<file path="config.mk">
export PLATFORM = ihp-sg13g2
export DESIGN_NAME = e1_rx_bd_sched
export DESIGN_NICKNAME = d
export VERILOG_FILES = /design/src/rtl/e1_rx_bd_sched.sv
export SDC_FILE = /design/constraint.sdc
export NUM_CORES = 1
export LEC_CHECK = 0
export ABC_CLOCK_PERIOD_IN_PS = 3300
export BUFFER_PORTS_ARGS = -buffer_cell sg13g2_buf_1
export CAP_MARGIN = 30
export CORE_AREA = 18 18 130 133
export DETAILED_ROUTE_END_ITERATION = 8
export DIE_AREA = 0 0 148 151
export PLACE_DENSITY = 0.73
export SYNTH_ARGS = -nofsm -noshare
export SYNTH_HDL_FRONTEND = slang
export SYNTH_SLANG_ARGS = --single-unit
</file>
<file path="constraint.sdc">
create_clock -name clk -period 3.3 [get_ports clk]
set_clock_uncertainty 0.15 [all_clocks]
set_input_delay 0.33 -clock clk [delete_from_list [all_inputs] [get_ports clk]]
set_output_delay 0.33 -clock clk [all_outputs]
set_load 0.1 [all_outputs]
</file>
<file path="src/rtl/e1_rx_bd_sched.sv">
// E1 RX buffer-descriptor scheduler: ring-fed BD-In submits, BD-Out completion drain, release tracking.
// Optional macro E1_RX_BD_SCHED_SEQCHK_EN builds the completion sequence comparator.
module e1_rx_bd_sched #(
  parameter int MFW = 7
) (
  input  logic           clk,
  input  logic           rst,
  input  logic           ctrl_run,
  input  logic           ctrl_flush,
  input  logic           rel_stb,
  input  logic           cnt_clr,
  output logic [MFW-1:0] bri_data,
  output logic           bri_wren,
  input  logic           bri_full,
  input  logic [MFW+1:0] bro_data,
  output logic           bro_rden,
  input  logic           bro_empty,
  output logic           cmp_valid,
  output logic [MFW-1:0] cmp_mf,
  output logic [1:0]     cmp_crc_e,
  input  logic           cmp_ack,
  output logic [1:0]     st_state,
  output logic [MFW:0]   st_inflight,
  output logic           st_seq_err,
  output logic [15:0]    crc_err_cnt,
  output logic           irq
);

  // state | meaning
  // IDLE  | no submits or pops, pointers held
  // RUN   | submit from ring and pop completions
  // DRAIN | pop only until done_ptr catches sub_ptr (or flush)
  typedef enum logic [1:0] {
    S_IDLE  = 2'b00,
    S_RUN   = 2'b01,
    S_DRAIN = 2'b10
  } state_t;

  localparam logic [MFW:0] RING = {1'b1, {MFW{1'b0}}};
  localparam logic [MFW:0] ONE  = {{MFW{1'b0}}, 1'b1};

  state_t       state, state_nxt;
  logic [MFW:0] sub_ptr, done_ptr, rel_ptr, done_nxt;
  logic         submit, pop, flush, seq_clr;
  logic         rel_ok, rel_bad, seq_mis;
  logic [1:0]   zeros;
  logic [16:0]  crc_sum;
  logic [15:0]  crc_cnt;
  logic         seq_err;

  always_ff @(posedge clk or posedge rst) begin
    if (rst) state <= S_IDLE;
    else     state <= state_nxt;
  end

  always_comb begin
    state_nxt = state;
    submit    = 1'b0;
    pop       = 1'b0;
    flush     = 1'b0;
    seq_clr   = 1'b0;
    // One pop per two cycles; the register may be refilled in the cycle it is acked.
    if (state != S_IDLE)
      pop = !bro_empty && !bro_rden && (!cmp_valid || cmp_ack);
    case (state)
      S_IDLE: begin
        if (ctrl_run) begin
          state_nxt = S_RUN;
          seq_clr   = 1'b1;
        end
      end
      S_RUN: begin
        submit = !bri_full && !bri_wren && ((sub_ptr - rel_ptr) < RING);
        if (!ctrl_run) state_nxt = S_DRAIN;
      end
      S_DRAIN: begin
        if (ctrl_flush) begin
          flush     = 1'b1;
          state_nxt = S_IDLE;
        end else if (ctrl_run) begin
          state_nxt = S_RUN;
        end else if (done_ptr == sub_ptr) begin
          state_nxt = S_IDLE;
        end
      end
      default: state_nxt = S_IDLE;
    endcase
  end

  assign rel_ok   = rel_stb && (rel_ptr != done_ptr);
  assign rel_bad  = rel_stb && (rel_ptr == done_ptr);
  assign done_nxt = done_ptr + {{MFW{1'b0}}, pop};
  assign zeros    = {1'b0, ~bro_data[MFW+1]} + {1'b0, ~bro_data[MFW]};
  assign crc_sum  = {1'b0, crc_cnt} + {15'd0, zeros};

`ifdef E1_RX_BD_SCHED_SEQCHK_EN
  assign seq_mis = pop && (bro_data[MFW-1:0] != done_ptr[MFW-1:0]);
`else
  assign seq_mis = 1'b0;
`endif

  // Flush abandons everything in flight, including a completion popped on the same edge.
  always_ff @(posedge clk or posedge rst) begin
    if (rst) begin
      sub_ptr  <= '0;
      done_ptr <= '0;
      rel_ptr  <= '0;
    end else begin
      done_ptr <= done_nxt;
      if (rel_ok) rel_ptr <= rel_ptr + ONE;
      if (flush)       sub_ptr <= done_nxt;
      else if (submit) sub_ptr <= sub_ptr + ONE;
    end
  end

  always_ff @(posedge clk or posedge rst) begin
    if (rst) begin
      bri_wren <= 1'b0;
      bri_data <= '0;
      bro_rden <= 1'b0;
    end else begin
      bri_wren <= submit;
      bro_rden <= pop;
      if (submit) bri_data <= sub_ptr[MFW-1:0];
    end
  end

  always_ff @(posedge clk or posedge rst) begin
    if (rst) begin
      cmp_valid <= 1'b0;
      cmp_mf    <= '0;
      cmp_crc_e <= 2'b00;
    end else if (pop) begin
      cmp_valid <= 1'b1;
      cmp_mf    <= bro_data[MFW-1:0];
      cmp_crc_e <= bro_data[MFW+1:MFW];
    end else if (cmp_ack) begin
      cmp_valid <= 1'b0;
    end
  end

  // A new error event wins over the clear on run start so it is never lost.
  always_ff @(posedge clk or posedge rst) begin
    if (rst)                     seq_err <= 1'b0;
    else if (seq_mis || rel_bad) seq_err <= 1'b1;
    else if (seq_clr)            seq_err <= 1'b0;
  end

  always_ff @(posedge clk or posedge rst) begin
    if (rst)
      crc_cnt <= 16'h0000;
    else if (cnt_clr)
      crc_cnt <= 16'h0000;
    else if (pop && (zeros != 2'd0))
      crc_cnt <= crc_sum[16] ? 16'hFFFF : crc_sum[15:0];
  end

  assign st_state    = state;
  assign st_inflight = sub_ptr - done_ptr;
  assign st_seq_err  = seq_err;
  assign crc_err_cnt = crc_cnt;
  assign irq         = cmp_valid | seq_err;

endmodule

</file>
<file path="ihp-sg13g2_excerpts/config.mk">
# Excerpt of ihp-sg13g2/config.mk
# A value set with ?= is a default, which the design's own settings replace.
export DONT_USE_CELLS += \
sg13g2_lgcp_1 \
sg13g2_sighold \
sg13g2_slgcp_1 \
sg13g2_dfrbp_2
export IO_PLACER_V ?= Metal2
export IO_PLACER_H ?= Metal3
export MIN_ROUTING_LAYER    ?= Metal2
export MAX_ROUTING_LAYER    ?= Metal5
</file>
<file path="ihp-sg13g2_excerpts/tech.lef">
# Excerpt of ihp-sg13g2/lef/sg13g2_tech.lef
LAYER Metal2
  TYPE ROUTING ;
  DIRECTION VERTICAL ;
  PITCH 0.48 ;
  WIDTH 0.20 ;
END Metal2
LAYER Metal3
  TYPE ROUTING ;
  DIRECTION HORIZONTAL ;
  PITCH 0.42 ;
  WIDTH 0.20 ;
END Metal3
LAYER Metal4
  TYPE ROUTING ;
  DIRECTION VERTICAL ;
  PITCH 0.48 ;
  WIDTH 0.20 ;
END Metal4
LAYER Metal5
  TYPE ROUTING ;
  DIRECTION HORIZONTAL ;
  PITCH 0.42 ;
  WIDTH 0.20 ;
END Metal5
# Excerpt of ihp-sg13g2/lef/sg13g2_stdcell.lef
SITE CoreSite
  CLASS CORE ;
  SIZE 0.48 BY 3.78 ;
END CoreSite
</file>
<file path="ihp-sg13g2_excerpts/setRC.tcl">
# Excerpt of ihp-sg13g2/setRC.tcl
# kohm/um and pF/um, for estimates until the routed wires are extracted.
set_layer_rc -layer Metal2 -resistance 2.53519E-03 -capacitance 1.69121E-04
set_layer_rc -layer Metal3 -resistance 1.54329E-03 -capacitance 1.82832E-04
set_layer_rc -layer Metal4 -resistance 6.31424E-04 -capacitance 1.66454E-04
set_layer_rc -layer Metal5 -resistance 6.84051E-04 -capacitance 8.57431E-05
set_wire_rc -signal -resistance 2.07259E-03 -capacitance 1.73072E-04
set_wire_rc -clock -resistance 2.48603E-03 -capacitance 1.44812E-04
</file>
<file path="ihp-sg13g2_excerpts/cells.lib">
/* Parts of the Liberty data used for synthesis and timing (excerpt, values as in the source). It
   holds, for a selection of cell families, the type with the most total area after synthesis of the
   first run. Some cells of the worst setup path after synthesis of the first run are included. Some
   of that path's arcs have their delay table, in full. Of an arc's conditions, only those that set
   its delay on the path are kept. Further tables are examples, with their first few index points
   only. Other cells, attributes and tables are omitted. */
/* ihp-sg13g2/lib/sg13g2_stdcell_typ_1p20V_25C.lib */
library (sg13g2_stdcell_typ_1p20V_25C) {
  delay_model : table_lookup;
  capacitive_load_unit (1,pf);
  leakage_power_unit : "1pW";
  time_unit : "1ns";
  voltage_unit : "1V";
  nom_temperature : 25;
  nom_voltage : 1.2;
  operating_conditions (sg13g2_stdcell_typ_1p20V_25C) {
    process : 1;
    temperature : 25;
    voltage : 1.2;
  }
  power_lut_template (POWER_7x7ds1) {
    variable_1 : input_transition_time;
    variable_2 : total_output_net_capacitance;
  }
  lu_table_template (TIMING_DELAY_7x7ds1) {
    variable_1 : input_net_transition;
    variable_2 : total_output_net_capacitance;
  }
  power_lut_template (passive_POWER_7x1ds1) {
    variable_1 : input_transition_time;
  }
  cell (sg13g2_a221oi_1) {
    area : 14.5152;
    pin (Y) {
      direction : "output";
      function : "!((A1*A2)+(B1*B2)+C1)";
      timing () {
        related_pin : "B2";
        timing_sense : negative_unate;
        timing_type : combinational;
        when : "(A1 * !A2 * B1 * !C1)";
        cell_fall (TIMING_DELAY_7x7ds1) {
          index_1 ("0.0186, 0.0966, 0.174, 0.3294, 0.6408, 1.263, 2.5074");
          index_2 ("0.001, 0.0234, 0.039, 0.0648, 0.108, 0.18, 0.3");
          values ( \
            "0.0498867, 0.144557, 0.208951, 0.315094, 0.492748, 0.787983, 1.27972", \
            "0.0800068, 0.18212, 0.247017, 0.353326, 0.530963, 0.826473, 1.31815", \
            "0.100425, 0.214726, 0.282057, 0.389489, 0.567224, 0.862767, 1.35506", \
            "0.129374, 0.268733, 0.343758, 0.457696, 0.638548, 0.934714, 1.42675", \
            "0.1694, 0.353987, 0.444873, 0.575019, 0.771857, 1.07811, 1.5724", \
            "0.220905, 0.479876, 0.597688, 0.762222, 0.994104, 1.3355, 1.85523", \
            "0.286116, 0.650508, 0.818112, 1.03769, 1.33628, 1.75066, 2.34459" \
          );
        }
      }
    }
    pin (A1) {
      direction : "input";
      capacitance : 0.00296655;
    }
    pin (A2) {
      direction : "input";
      capacitance : 0.00300247;
    }
    pin (B1) {
      direction : "input";
      capacitance : 0.00292453;
    }
    pin (B2) {
      direction : "input";
      capacitance : 0.00302059;
    }
    pin (C1) {
      direction : "input";
      capacitance : 0.0028559;
    }
  }
  cell (sg13g2_dfrbpq_1) {
    area : 48.9888;
    cell_leakage_power : 510.516;
    pin (Q) {
      direction : "output";
      function : "IQ";
    }
    pin (CLK) {
      direction : "input";
      capacitance : 0.00276968;
      internal_power () {
        rise_power (passive_POWER_7x1ds1) {
          index_1 ("0.0186, 0.0966");
          values ( \
            "0.0110468, 0.0106605" \
          );
        }
      }
    }
    pin (D) {
      direction : "input";
      capacitance : 0.00141962;
    }
    pin (RESET_B) {
      direction : "input";
      capacitance : 0.00508666;
    }
    ff (IQ,IQN) {
      clear : "RESET_B'";
      clocked_on : "CLK";
      next_state : "D";
    }
  }
  cell (sg13g2_mux2_1) {
    area : 18.144;
    cell_leakage_power : 246.339;
    pin (X) {
      direction : "output";
      function : "(!S*A0)+(S*A1)";
    }
    pin (A0) {
      direction : "input";
      capacitance : 0.00278055;
    }
    pin (A1) {
      direction : "input";
      capacitance : 0.00288461;
    }
    pin (S) {
      direction : "input";
      capacitance : 0.00505031;
    }
  }
  cell (sg13g2_nand2_1) {
    area : 7.2576;
    cell_leakage_power : 81.2456;
    pin (Y) {
      direction : "output";
      function : "!(A*B)";
    }
    pin (A) {
      direction : "input";
      capacitance : 0.00288593;
    }
    pin (B) {
      direction : "input";
      capacitance : 0.00297812;
    }
  }
  cell (sg13g2_nor2b_1) {
    area : 9.072;
    pin (Y) {
      direction : "output";
      function : "!(A+!B_N)";
      timing () {
        related_pin : "B_N";
        timing_sense : positive_unate;
        timing_type : combinational;
        cell_rise (TIMING_DELAY_7x7ds1) {
          index_1 ("0.0186, 0.0966, 0.174, 0.3294, 0.6408, 1.263, 2.5074");
          index_2 ("0.001, 0.0234, 0.039, 0.0648, 0.108, 0.18, 0.3");
          values ( \
            "0.0718906, 0.203199, 0.292994, 0.441362, 0.689935, 1.10338, 1.79305", \
            "0.105429, 0.236985, 0.327056, 0.475574, 0.724119, 1.13847, 1.82787", \
            "0.126989, 0.258726, 0.348764, 0.49739, 0.746092, 1.15988, 1.85035", \
            "0.15766, 0.290193, 0.380441, 0.529099, 0.777586, 1.19165, 1.88131", \
            "0.199678, 0.335331, 0.425212, 0.574097, 0.822785, 1.23694, 1.92687", \
            "0.257633, 0.399417, 0.489182, 0.638048, 0.887326, 1.3009, 1.99071", \
            "0.33249, 0.488753, 0.578974, 0.728364, 0.977157, 1.39116, 2.08124" \
          );
        }
      }
    }
    pin (A) {
      direction : "input";
      capacitance : 0.00292348;
    }
    pin (B_N) {
      direction : "input";
      capacitance : 0.00226593;
    }
  }
  cell (sg13g2_o21ai_1) {
    area : 9.072;
    cell_leakage_power : 126.64;
    pin (Y) {
      direction : "output";
      function : "!((A1+A2)*B1)";
    }
    pin (A1) {
      direction : "input";
      capacitance : 0.00337155;
    }
    pin (A2) {
      direction : "input";
      capacitance : 0.0033406;
    }
    pin (B1) {
      direction : "input";
      capacitance : 0.00320963;
    }
  }
  cell (sg13g2_xnor2_1) {
    area : 14.5152;
    cell_leakage_power : 194.767;
    pin (Y) {
      direction : "output";
      function : "!(A^B)";
      internal_power () {
        related_pin : "B";
        rise_power (POWER_7x7ds1) {
          index_1 ("0.0186, 0.0966");
          index_2 ("0.001, 0.0234");
          values ( \
            "0.00795466, 0.0079216", \
            "0.00761747, 0.00777512" \
          );
        }
      }
    }
    pin (A) {
      direction : "input";
      capacitance : 0.00562179;
    }
    pin (B) {
      direction : "input";
      capacitance : 0.00508831;
    }
  }
  cell (sg13g2_xor2_1) {
    area : 14.5152;
    pin (X) {
      direction : "output";
      function : "(A^B)";
      timing () {
        related_pin : "B";
        timing_sense : positive_unate;
        timing_type : combinational;
        when : "!A";
        cell_rise (TIMING_DELAY_7x7ds1) {
          index_1 ("0.0186, 0.0966, 0.174, 0.3294, 0.6408, 1.263, 2.5074");
          index_2 ("0.001, 0.0234, 0.039, 0.0648, 0.108, 0.18, 0.3");
          values ( \
            "0.0748588, 0.203347, 0.292217, 0.440351, 0.688996, 1.10486, 1.79748", \
            "0.106176, 0.236836, 0.326459, 0.474968, 0.723575, 1.1395, 1.83238", \
            "0.127468, 0.258204, 0.347816, 0.496313, 0.745252, 1.16054, 1.85355", \
            "0.158904, 0.289961, 0.379787, 0.528071, 0.776976, 1.1926, 1.8856", \
            "0.203132, 0.33678, 0.426962, 0.574869, 0.823816, 1.23898, 1.93141", \
            "0.26273, 0.40308, 0.493507, 0.641577, 0.890709, 1.30495, 1.99694", \
            "0.338786, 0.497061, 0.586137, 0.734581, 0.983348, 1.39776, 2.08997" \
          );
        }
      }
    }
    pin (A) {
      direction : "input";
      capacitance : 0.00574527;
    }
    pin (B) {
      direction : "input";
      capacitance : 0.00513561;
    }
  }
}
</file>
The excerpt's cells in the synthesized netlist of the first run --
Cells by type:
- dfrbpq_1 | count 62, total area 3037.3 um2
- xnor2_1 | count 25, total area 362.9 um2
- nand2_1 | count 44, total area 319.3 um2
- mux2_1 | count 14, total area 254.0 um2
- xor2_1 | count 16, total area 232.2 um2
- o21ai_1 | count 18, total area 163.3 um2
- a221oi_1 | count 7, total area 101.6 um2
- nor2b_1 | count 10, total area 90.7 um2
- types not in the excerpt (23) | count 167, total area 1576.6 um2
- all cells | count 363, total area 6138.0 um2

Slew, load and delay along the worst setup path after synthesis of the first run --
No wires, ideal clock.
Start of the path: path kind register -> output, clock arrival at the launching flip-flop 0.0000 ns
Arcs:
- dfrbpq_1 | timing arc CLK -> Q, edges rise -> rise, slew at the input 0.0000 ns, fanout 6, load capacitance 0.0240 pF, arc delay 0.2142 ns, output arrival 0.2142 ns
- nor2b_1 | timing arc B_N -> Y, edges rise -> rise, slew at the input 0.1056 ns, fanout 2, load capacitance 0.0080 pF, arc delay 0.1488 ns, output arrival 0.3630 ns
- a21o_1 | timing arc A2 -> X, edges rise -> rise, slew at the input 0.0910 ns, fanout 3, load capacitance 0.0113 pF, arc delay 0.1481 ns, output arrival 0.5111 ns
- a221oi_1 | timing arc B2 -> Y, edges rise -> fall, slew at the input 0.0607 ns, fanout 1, load capacitance 0.0030 pF, arc delay 0.0751 ns, output arrival 0.5862 ns
- nor3_1 | timing arc B -> Y, edges fall -> rise, slew at the input 0.0777 ns, fanout 4, load capacitance 0.0147 pF, arc delay 0.2134 ns, output arrival 0.7996 ns
- a221oi_1 | timing arc C1 -> Y, edges rise -> fall, slew at the input 0.2204 ns, fanout 1, load capacitance 0.0030 pF, arc delay 0.0787 ns, output arrival 0.8782 ns
- nor3_1 | timing arc B -> Y, edges fall -> rise, slew at the input 0.0815 ns, fanout 1, load capacitance 0.0052 pF, arc delay 0.1296 ns, output arrival 1.0078 ns
- xor2_1 | timing arc B -> X, edges rise -> rise, slew at the input 0.1091 ns, fanout 1, load capacitance 0.1000 pF, arc delay 0.6810 ns, output arrival 1.6889 ns
At the end point: data arrival time 1.6889 ns, data required time 2.8200 ns, slack 1.1311 ns

==> results by group, run 1 <==
Run status
  • Outcome: finished with violations
  • Failing checks: max-fanout violations

GRT
  • Initial antenna violation count: 0
  • Tot GR Track Use: approximately 7.5%
  • Grt ovf: 0
  • Vias in the first global route: about 2900
  • Largest net degree at the start of global routing: 17
  • Global-route wire length before repair: 18.5 mm

STA
  • Worst Tran Pin Value: between 400 and 500 ps
  • Setup_tns: 0 ps
  • Achievable Freq: a little under 0.4 GHz
  • Number of failing hold endpoints at the final stage: 0
  • Pins Over Slew Limit: 0
  • Min cycle time layout: 2550 ps
  • Max-fanout violation count: 1
  • Final worst slack: 752 ps
  • RSZ-0062 raised after global routing: false
  • Final period util: 77.2%
  • Final Setup Violations: 0
  • Max_slew headroom: 82.7%

Floorplan
  • Die footprint: between 0.02 and 0.025 mm2
  • Tapcell count: 0
  • Die Span X: roughly 150 um
  • Die height: between 150 and 200 um
  • Starting Density: ~49%
  • Ports: 65
  • Rows: 30
  • CORE AREA: ~0.013 mm2

Power and ir drop
  • Leak Pwr: about 380 nW
  • Power per cell area: roughly 470 mW/mm2
  • Max rail drop VDD: 0.0253 V

Routing
  • Initial DRC Count: 139
  • # DRC: 0
  • DR WL/cell: roughly 25 um
  • Metal2 WL: slightly above 6 mm
  • WL Metal4: about 110 um
  • Vias after detailed routing: 2735
  • Metal3 WL post-DR: between 4 and 5 mm
  • DRT Wirelength: 11.2 mm
  • Drt first pass iters: 4
  • Vias per inst: 5.97
  • Post-DRT Antenna Nets: 0

Placement
  • Placed cell area: about 0.0066 mm2
  • Place WS: ~1100 ps
  • Gpl congestion: around 0.51
  • DP HPWL: 8.99 mm
  • Port Buf Inserts: 64

Clock network
  • Root Driver: buf_4
  • Total CTS buffers: 17
  • Post-CTS sizing: 0
  • Clk Latency, worst-skew pair: 330 ps
  • Postcts setup bufs: 0
  • Reg clk slew, reported paths: ~40 ps
  • Maximum clock insertion buffer count: 2
  • CTS Hold Buffers Added: 1
  • CTS tree: done
  • H-tree levels: 4
  • CTS sink cnt: 62

Worst setup path
  • Crit. End Element: output port
  • Crit-path cells: nor2b_1, a21o_1, a221oi_1, nor3_1, a221oi_1, nor3_1, xor2_1, buf_1
  • Worst path top cell family by delay: simple AND/OR/NAND/NOR gates
  • Largest stage delay on the critical path: between 300 and 400 ps
  • Crit path kind: register to output port
  • Crit-path slowest cell: buf_1
  • CP max FO: 6
  • Critical Path Start Type: register
  • Worst EP required: 2820 ps
  • CP bufs+invs: 1
  • Crit path DAT: between 2000 and 2500 ps

Synth
  • Synth warnings: 1
  • Synth unique cells: 31
  • Sequential fraction of the synthesis area: around 49%
  • Syn Nets: 381
  • Cell Area, Synth: around 0.0061 mm2
  • #FFs+latches synth: 62
  • Post-Syn Instances: approximately 360
  • Post-Syn Area per Cell: roughly 17 um2

Final layout
  • Fin nets: ~480
  • Antenna cells: 0
  • Share of cells above drive strength 1: about 4.6%
  • Synth-to-Final Area Change: 15.1%
  • Post-route cell area: 0.00706 mm2

Hold path
  • Hold/Removal Path Class: primary input to register

Job
  • Maxcap violations: 0
-- logic make-up after synthesis --
group / synth area share (%)
flip-flops: 49.5
AND/OR/NAND/NOR: 25.0
AO/OA/AOI/OAI: 7.30
XOR/XNOR: 9.70
multiplexers: 4.46
buffers and inverters: 4.05
-- cell usage after synthesis --
cell	count	area, um2
and3_1	4	50.8
mux2_2	1	20.0
and4_1	6	87.1
nor3_2	2	32.7
or4_1	4	58.1
buf_2	3	27.2
nor4_2	1	21.8
nor4_1	2	21.8
nor2b_1	10	90.7
xnor2_1	25	363
xor2_1	16	232
buf_1	9	65.3
a221oi_1	7	102
a21oi_1	14	127
nand3b_1	1	12.7
or2_1	3	27.2
nor3_1	13	118
nor2_1	18	131
a21o_1	1	12.7
a22oi_1	4	43.4
or3_1	2	25.4
nand2_1	44	319
nand2b_1	15	136
dfrbpq_1	62	3040
and2_1	11	99.8
buf_8	2	47.2
nand4_1	12	131
mux2_1	14	254
nand3_1	19	172
inv_1	20	109
o21ai_1	18	163
-- cell usage in the layout, fill, tap and decap left out --
| cell type | instances |
|---|---|
| nor3_2 | 2 |
| a221oi_1 | 7 |
| and3_1 | 4 |
| buf_8 | 16 |
| or3_1 | 2 |
| a21o_1 | 1 |
| nand4_1 | 12 |
| inv_1 | 22 |
| nand3_1 | 19 |
| buf_1 | 89 |
| or4_1 | 4 |
| mux2_2 | 1 |
| and2_1 | 11 |
| nor2b_1 | 10 |
| xor2_1 | 16 |
| nand2b_1 | 15 |
| nor4_1 | 2 |
| and4_1 | 6 |
| buf_4 | 1 |
| xnor2_1 | 25 |
| o21ai_1 | 18 |
| nor4_2 | 1 |
| or2_1 | 3 |
| nor3_1 | 13 |
| dlygate4sd3_1 | 1 |
| dfrbpq_1 | 62 |
| a22oi_1 | 4 |
| mux2_1 | 14 |
| nor2_1 | 18 |
| nand2_1 | 44 |
| nand3b_1 | 1 |
| a21oi_1 | 14 |
-- cell type report --
cell class / instances / area, um2
flip-flops and latches: 62 / 3040
multi-input cells: 267 / 2850
repair buffers: 90 / 662
inverters: 20 / 109
clock buffers: 17 / 392
clock inverters: 2 / 10.9
fillers: 715 / 5560
-- path summary, 6_finish.rpt --
kind	slack, ps	cells after the start	startpoint	end
worst max-delay path	750	8	done_ptr[0]$_DFF_PP0_	st_inflight[7]
worst min-delay path	40	2	bro_data[4]	cmp_mf[4]$_DFFE_PP0P_
worst max register to register	1270	10	sub_ptr[1]$_DFFE_PP0P_	sub_ptr[0]$_DFFE_PP0P_
worst min register to register	130	2	bri_data[3]$_DFFE_PP0P_	bri_data[3]$_DFFE_PP0P_
max in group asynchronous	2130	5	rst	cmp_valid$_DFFE_PP0P_
min in group asynchronous	170	2	rst	crc_err_cnt[2]$_DFFE_PP0P_
-- power by group --
group | switching, mW | internal (mW)
Sequential | 0.141 | 1.27
Combinational | 0.994 | 0.360
Clock | 0.210 | 0.366
-- worst reg2reg max path, stage delays in order (launching register included) --
cell      delay (ps)
dfrbpq_1         220
buf_1            150
nor2b_1          140
a221oi_1          60
or4_1            220
a221oi_1         210
mux2_2           240
buf_1            130
buf_1            170
xnor2_1          130
o21ai_1           80
-- sequential cells by signal (all words and copies together) (netlist names) --
name	flops
st_state	2
rel_ptr	8
sub_ptr	8
cmp_crc_e	2
bri_wren	1
bro_rden	1
st_seq_err	1
cmp_valid	1
crc_err_cnt	16
done_ptr	8
cmp_mf	7
bri_data	7
-- stage by stage --
step	power (mW)	utilization (%)	hold WS (ps)	std cells
6_report	3.34	55.9	39.6	458
3_3_place_gp	2.77	52.6	124	438
3_5_place_dp	2.78	52.6	124	438
5_1_grt	3.51	55.9	11.4	458
2_1_floorplan	2.55	-	139	363
4_1_cts	3.37	55.9	20.5	458
-- routing by layer --
| layer | share of wire [%] | vias up | GRT usage [%] |
|---|---|---|---|
| Metal1 | - | 1487 | - |
| Metal2 | 55 | 1217 | 19.7 |
| Metal3 | 44 | 31 | 11.2 |
| Metal4 | 0.96 | 0 | 0 |
| Metal5 | 0 | - | 0 |
Note: power is estimated with default switching activity, not from simulation.
==> run 2: changes to the inputs <==
--- a/config.mk
+++ b/config.mk
@@ -5,13 +5,13 @@
 export SDC_FILE = /design/constraint.sdc
 export NUM_CORES = 1
 export LEC_CHECK = 0
-export ABC_CLOCK_PERIOD_IN_PS = 3300
+export ABC_CLOCK_PERIOD_IN_PS = 2100
 export BUFFER_PORTS_ARGS = -buffer_cell sg13g2_buf_1
 export CAP_MARGIN = 30
 export CORE_AREA = 18 18 130 133
 export DETAILED_ROUTE_END_ITERATION = 8
 export DIE_AREA = 0 0 148 151
-export PLACE_DENSITY = 0.73
+export PLACE_DENSITY = 0.76
 export SYNTH_ARGS = -nofsm -noshare
 export SYNTH_HDL_FRONTEND = slang
 export SYNTH_SLANG_ARGS = --single-unit
==> constraint.sdc (replaced) <==
create_clock -name clk -period 2.1 [get_ports clk]
set_clock_uncertainty 0.15 [all_clocks]
set_input_delay 0.21 -clock clk [delete_from_list [all_inputs] [get_ports clk]]
set_output_delay 0.21 -clock clk [all_outputs]
set_load 0.1 [all_outputs]
==> results by group, run 2 (synthesis results as in run 1) <==
Final layout
  • Share of cells above drive strength 1: 6.29% (+1.7 points)
  • Fillers: 671 (-6.2%)
  • Antenna cells: 0 (unchanged)
  • Final Util: 58.6% (+2.6 points)
  • Fin nets: 495 (+4.0%)
  • Non-Filler Instances: 477 (+4.1%)
  • Max FFs per register: 16 (unchanged)
  • Synth-to-Final Area Change: 20.5%
  • Most frequent cells in the layout: buf_1 (87), dfrbpq_1 (62), nand2_1 (44), xnor2_1 (25), inv_1 (22)
  • Commonest non-fill, non-tap cell in the layout: buf_1

Job
  • Maxcap violations: 0 (unchanged)

Clock network
  • Total CTS buffers: 17 (unchanged)
  • Maximum clock insertion buffer count: 2 (unchanged)
  • H-tree levels: 4 (unchanged)
  • Root Driver: buf_4
  • CTS sink cnt: 62 (unchanged)
  • Reg clk slew, reported paths: 30 ps (about the same)
  • Clk Latency, worst-skew pair: 330 ps (about the same)
  • CTS tree: done

Hold path
  • Hold/Removal Path Class: primary input to asynchronous set/reset pin

GRT
  • Metal3 Resource Use GR: 11.4% (+0.19 points)
  • GR Util Metal4: 0% (unchanged)
  • Metal2 usage: 19.6% (-0.13 points)
  • Initial antenna violation count: 0 (unchanged)
  • Grt ovf: 0 (unchanged)
  • Vias in the first global route: 2953 (+2.9%)
  • Largest net degree at the start of global routing: 17 (unchanged)
  • Tot GR Track Use: 7.48% (+0.027 points)
  • Grt peak-use layer: Metal2
  • Global-route wire length before repair: 18.6 mm (+0.50%)

Placement
  • Gpl congestion: 0.522 (+2.4%)
  • DP HPWL: 8.81 mm (-2.0%)
  • Placed insts: 440 (+0.46%)
  • Port Buf Inserts: 64 (unchanged)
  • Place WS: 271 ps (-854 ps)

Floorplan
  • Die height: 151 um (unchanged)
  • Ports: 65 (unchanged)
  • Tapcell count: 0 (unchanged)
  • Rows: 30 (unchanged)
  • Starting Density: 48.6% (unchanged)
  • Die footprint: 0.0223 mm2 (unchanged)
  • CORE AREA: 0.0126 mm2 (unchanged)
  • Die Span X: 148 um (unchanged)

Worst setup path
  • Crit. End Element: output port
  • Crit-path slowest cell: a221oi_1
  • Most used cell, CP: buf_1
  • Crit path DAT: 1610 ps (-460 ps)
  • Worst EP required: 1740 ps (-1080 ps)
  • Crit-path cells: buf_1, inv_1, a221oi_1, nor3_2, buf_1, o21ai_1, nand2_1, xnor2_1, buf_8
  • Largest stage delay on the critical path: 200 ps (-160 ps)
  • Crit path kind: register to output port
  • Worst path top cell family by delay: buffers and inverters
  • FF-to-FF Start: sub_ptr[0]$_DFFE_PP0P_
  • CP bufs+invs: 4 (+3)
  • Critical Path Start Type: register
  • CP max FO: 8 (+2)
  • CP Launch Point: sub_ptr[3]$_DFFE_PP0P_

STA
  • Pins Over Slew Limit: 0 (unchanged)
  • Achievable Freq: 0.508 GHz
  • Setup_tns: 0 ps (unchanged)
  • Max_slew headroom: 82.7% (about the same)
  • Min cycle time layout: about 2000 ps
  • Worst Tran Pin Value: 434 ps (+1.41 ps)
  • Final Setup Violations: 0 (unchanged)
  • Final period util: approximately 94%
  • Max-fanout violation count: 1 (unchanged)
  • Number of failing hold endpoints at the final stage: 0 (unchanged)
  • Final worst slack: 131 ps (-621 ps)

Routing
  • Drt first pass iters: 4 (unchanged)
  • Initial DRC Count: 196 (+41%)
  • Post-DRT Antenna Nets: 0 (unchanged)
  • DR WL/cell: 24.0 um (-2.3%)
  • Vias after detailed routing: 2826 (+3.3%)
  • # DRC: 0 (unchanged)
  • DRT Wirelength: 11.4 mm (+1.7%)
  • Vias per inst: 5.92 (-0.79%)

Power and ir drop
  • Power per cell area: 722 mW/mm2 (+52%)
  • Leak Pwr: 371 nW (-2.4%)
  • Max rail drop VDD: 0.0163 V (-36%)

Run status
  • Outcome: finished with violations
  • Failing checks: max-fanout violations
[run 2: layout make-up]
| class | count | area (um2) | share of cell area [%] |
|---|---|---|---|
| flip-flops and latches | 62 | 3040 | 41.1 |
| multi-input cells | 267 | 2870 | 38.8 |
| repair buffers | 109 | 976 | 13.2 |
| clock buffers | 17 | 392 | 5.30 |
| inverters | 20 | 109 | 1.47 |
| clock inverters | 2 | 10.9 | 0.147 |
[run 2: final timing paths]
path | to | slack, ps | cells after the start
min in group clk | bro_rden$_DFF_PP0_ | 80 | 3
max in group asynchronous | sub_ptr[3]$_DFFE_PP0P_ | 1200 | 4
setup reg to reg | sub_ptr[2]$_DFFE_PP0P_ | 250 | 8
setup / recovery | st_inflight[6] | 130 | 9
hold / removal | done_ptr[2]$_DFF_PP0_ | 70 | 2
hold reg to reg | bri_data[6]$_DFFE_PP0P_ | 130 | 2
[run 2: what timing repair did]
item	4_1_cts	5_1_grt
hold buffers	16	0
cloned	0	0
pin swaps	0	2
setup buffers	0	2
hold endpoints to repair	17	0
resized for setup	1	6
setup endpoints to repair	2	2
[run 2: power by group]
group          internal [mW]  switching [mW]
clock network          0.576           0.324
registers               2.00           0.218
logic                  0.627            1.59
total                   3.20            2.13
[run 2: through the flow]
| stage | power (mW) | cell area, um2 | hold slack, ps |
|---|---|---|---|
| after floorplan | 4.01 | 6140 | 113 |
| after CTS | 5.33 | 7340 | 79.0 |
| final | 5.34 | 7400 | 72.4 |
| after detailed placement | 4.39 | 6670 | 124 |
| after global placement | 4.36 | 6670 | 122 |
| after global routing | 5.59 | 7400 | 75.5 |
[run 2: layer usage]
metal	vias to the layer above	wire length (um)
Metal5	-	0
Metal4	0	191
Metal3	36	4910
Metal2	1266	6330
Metal1	1524	-
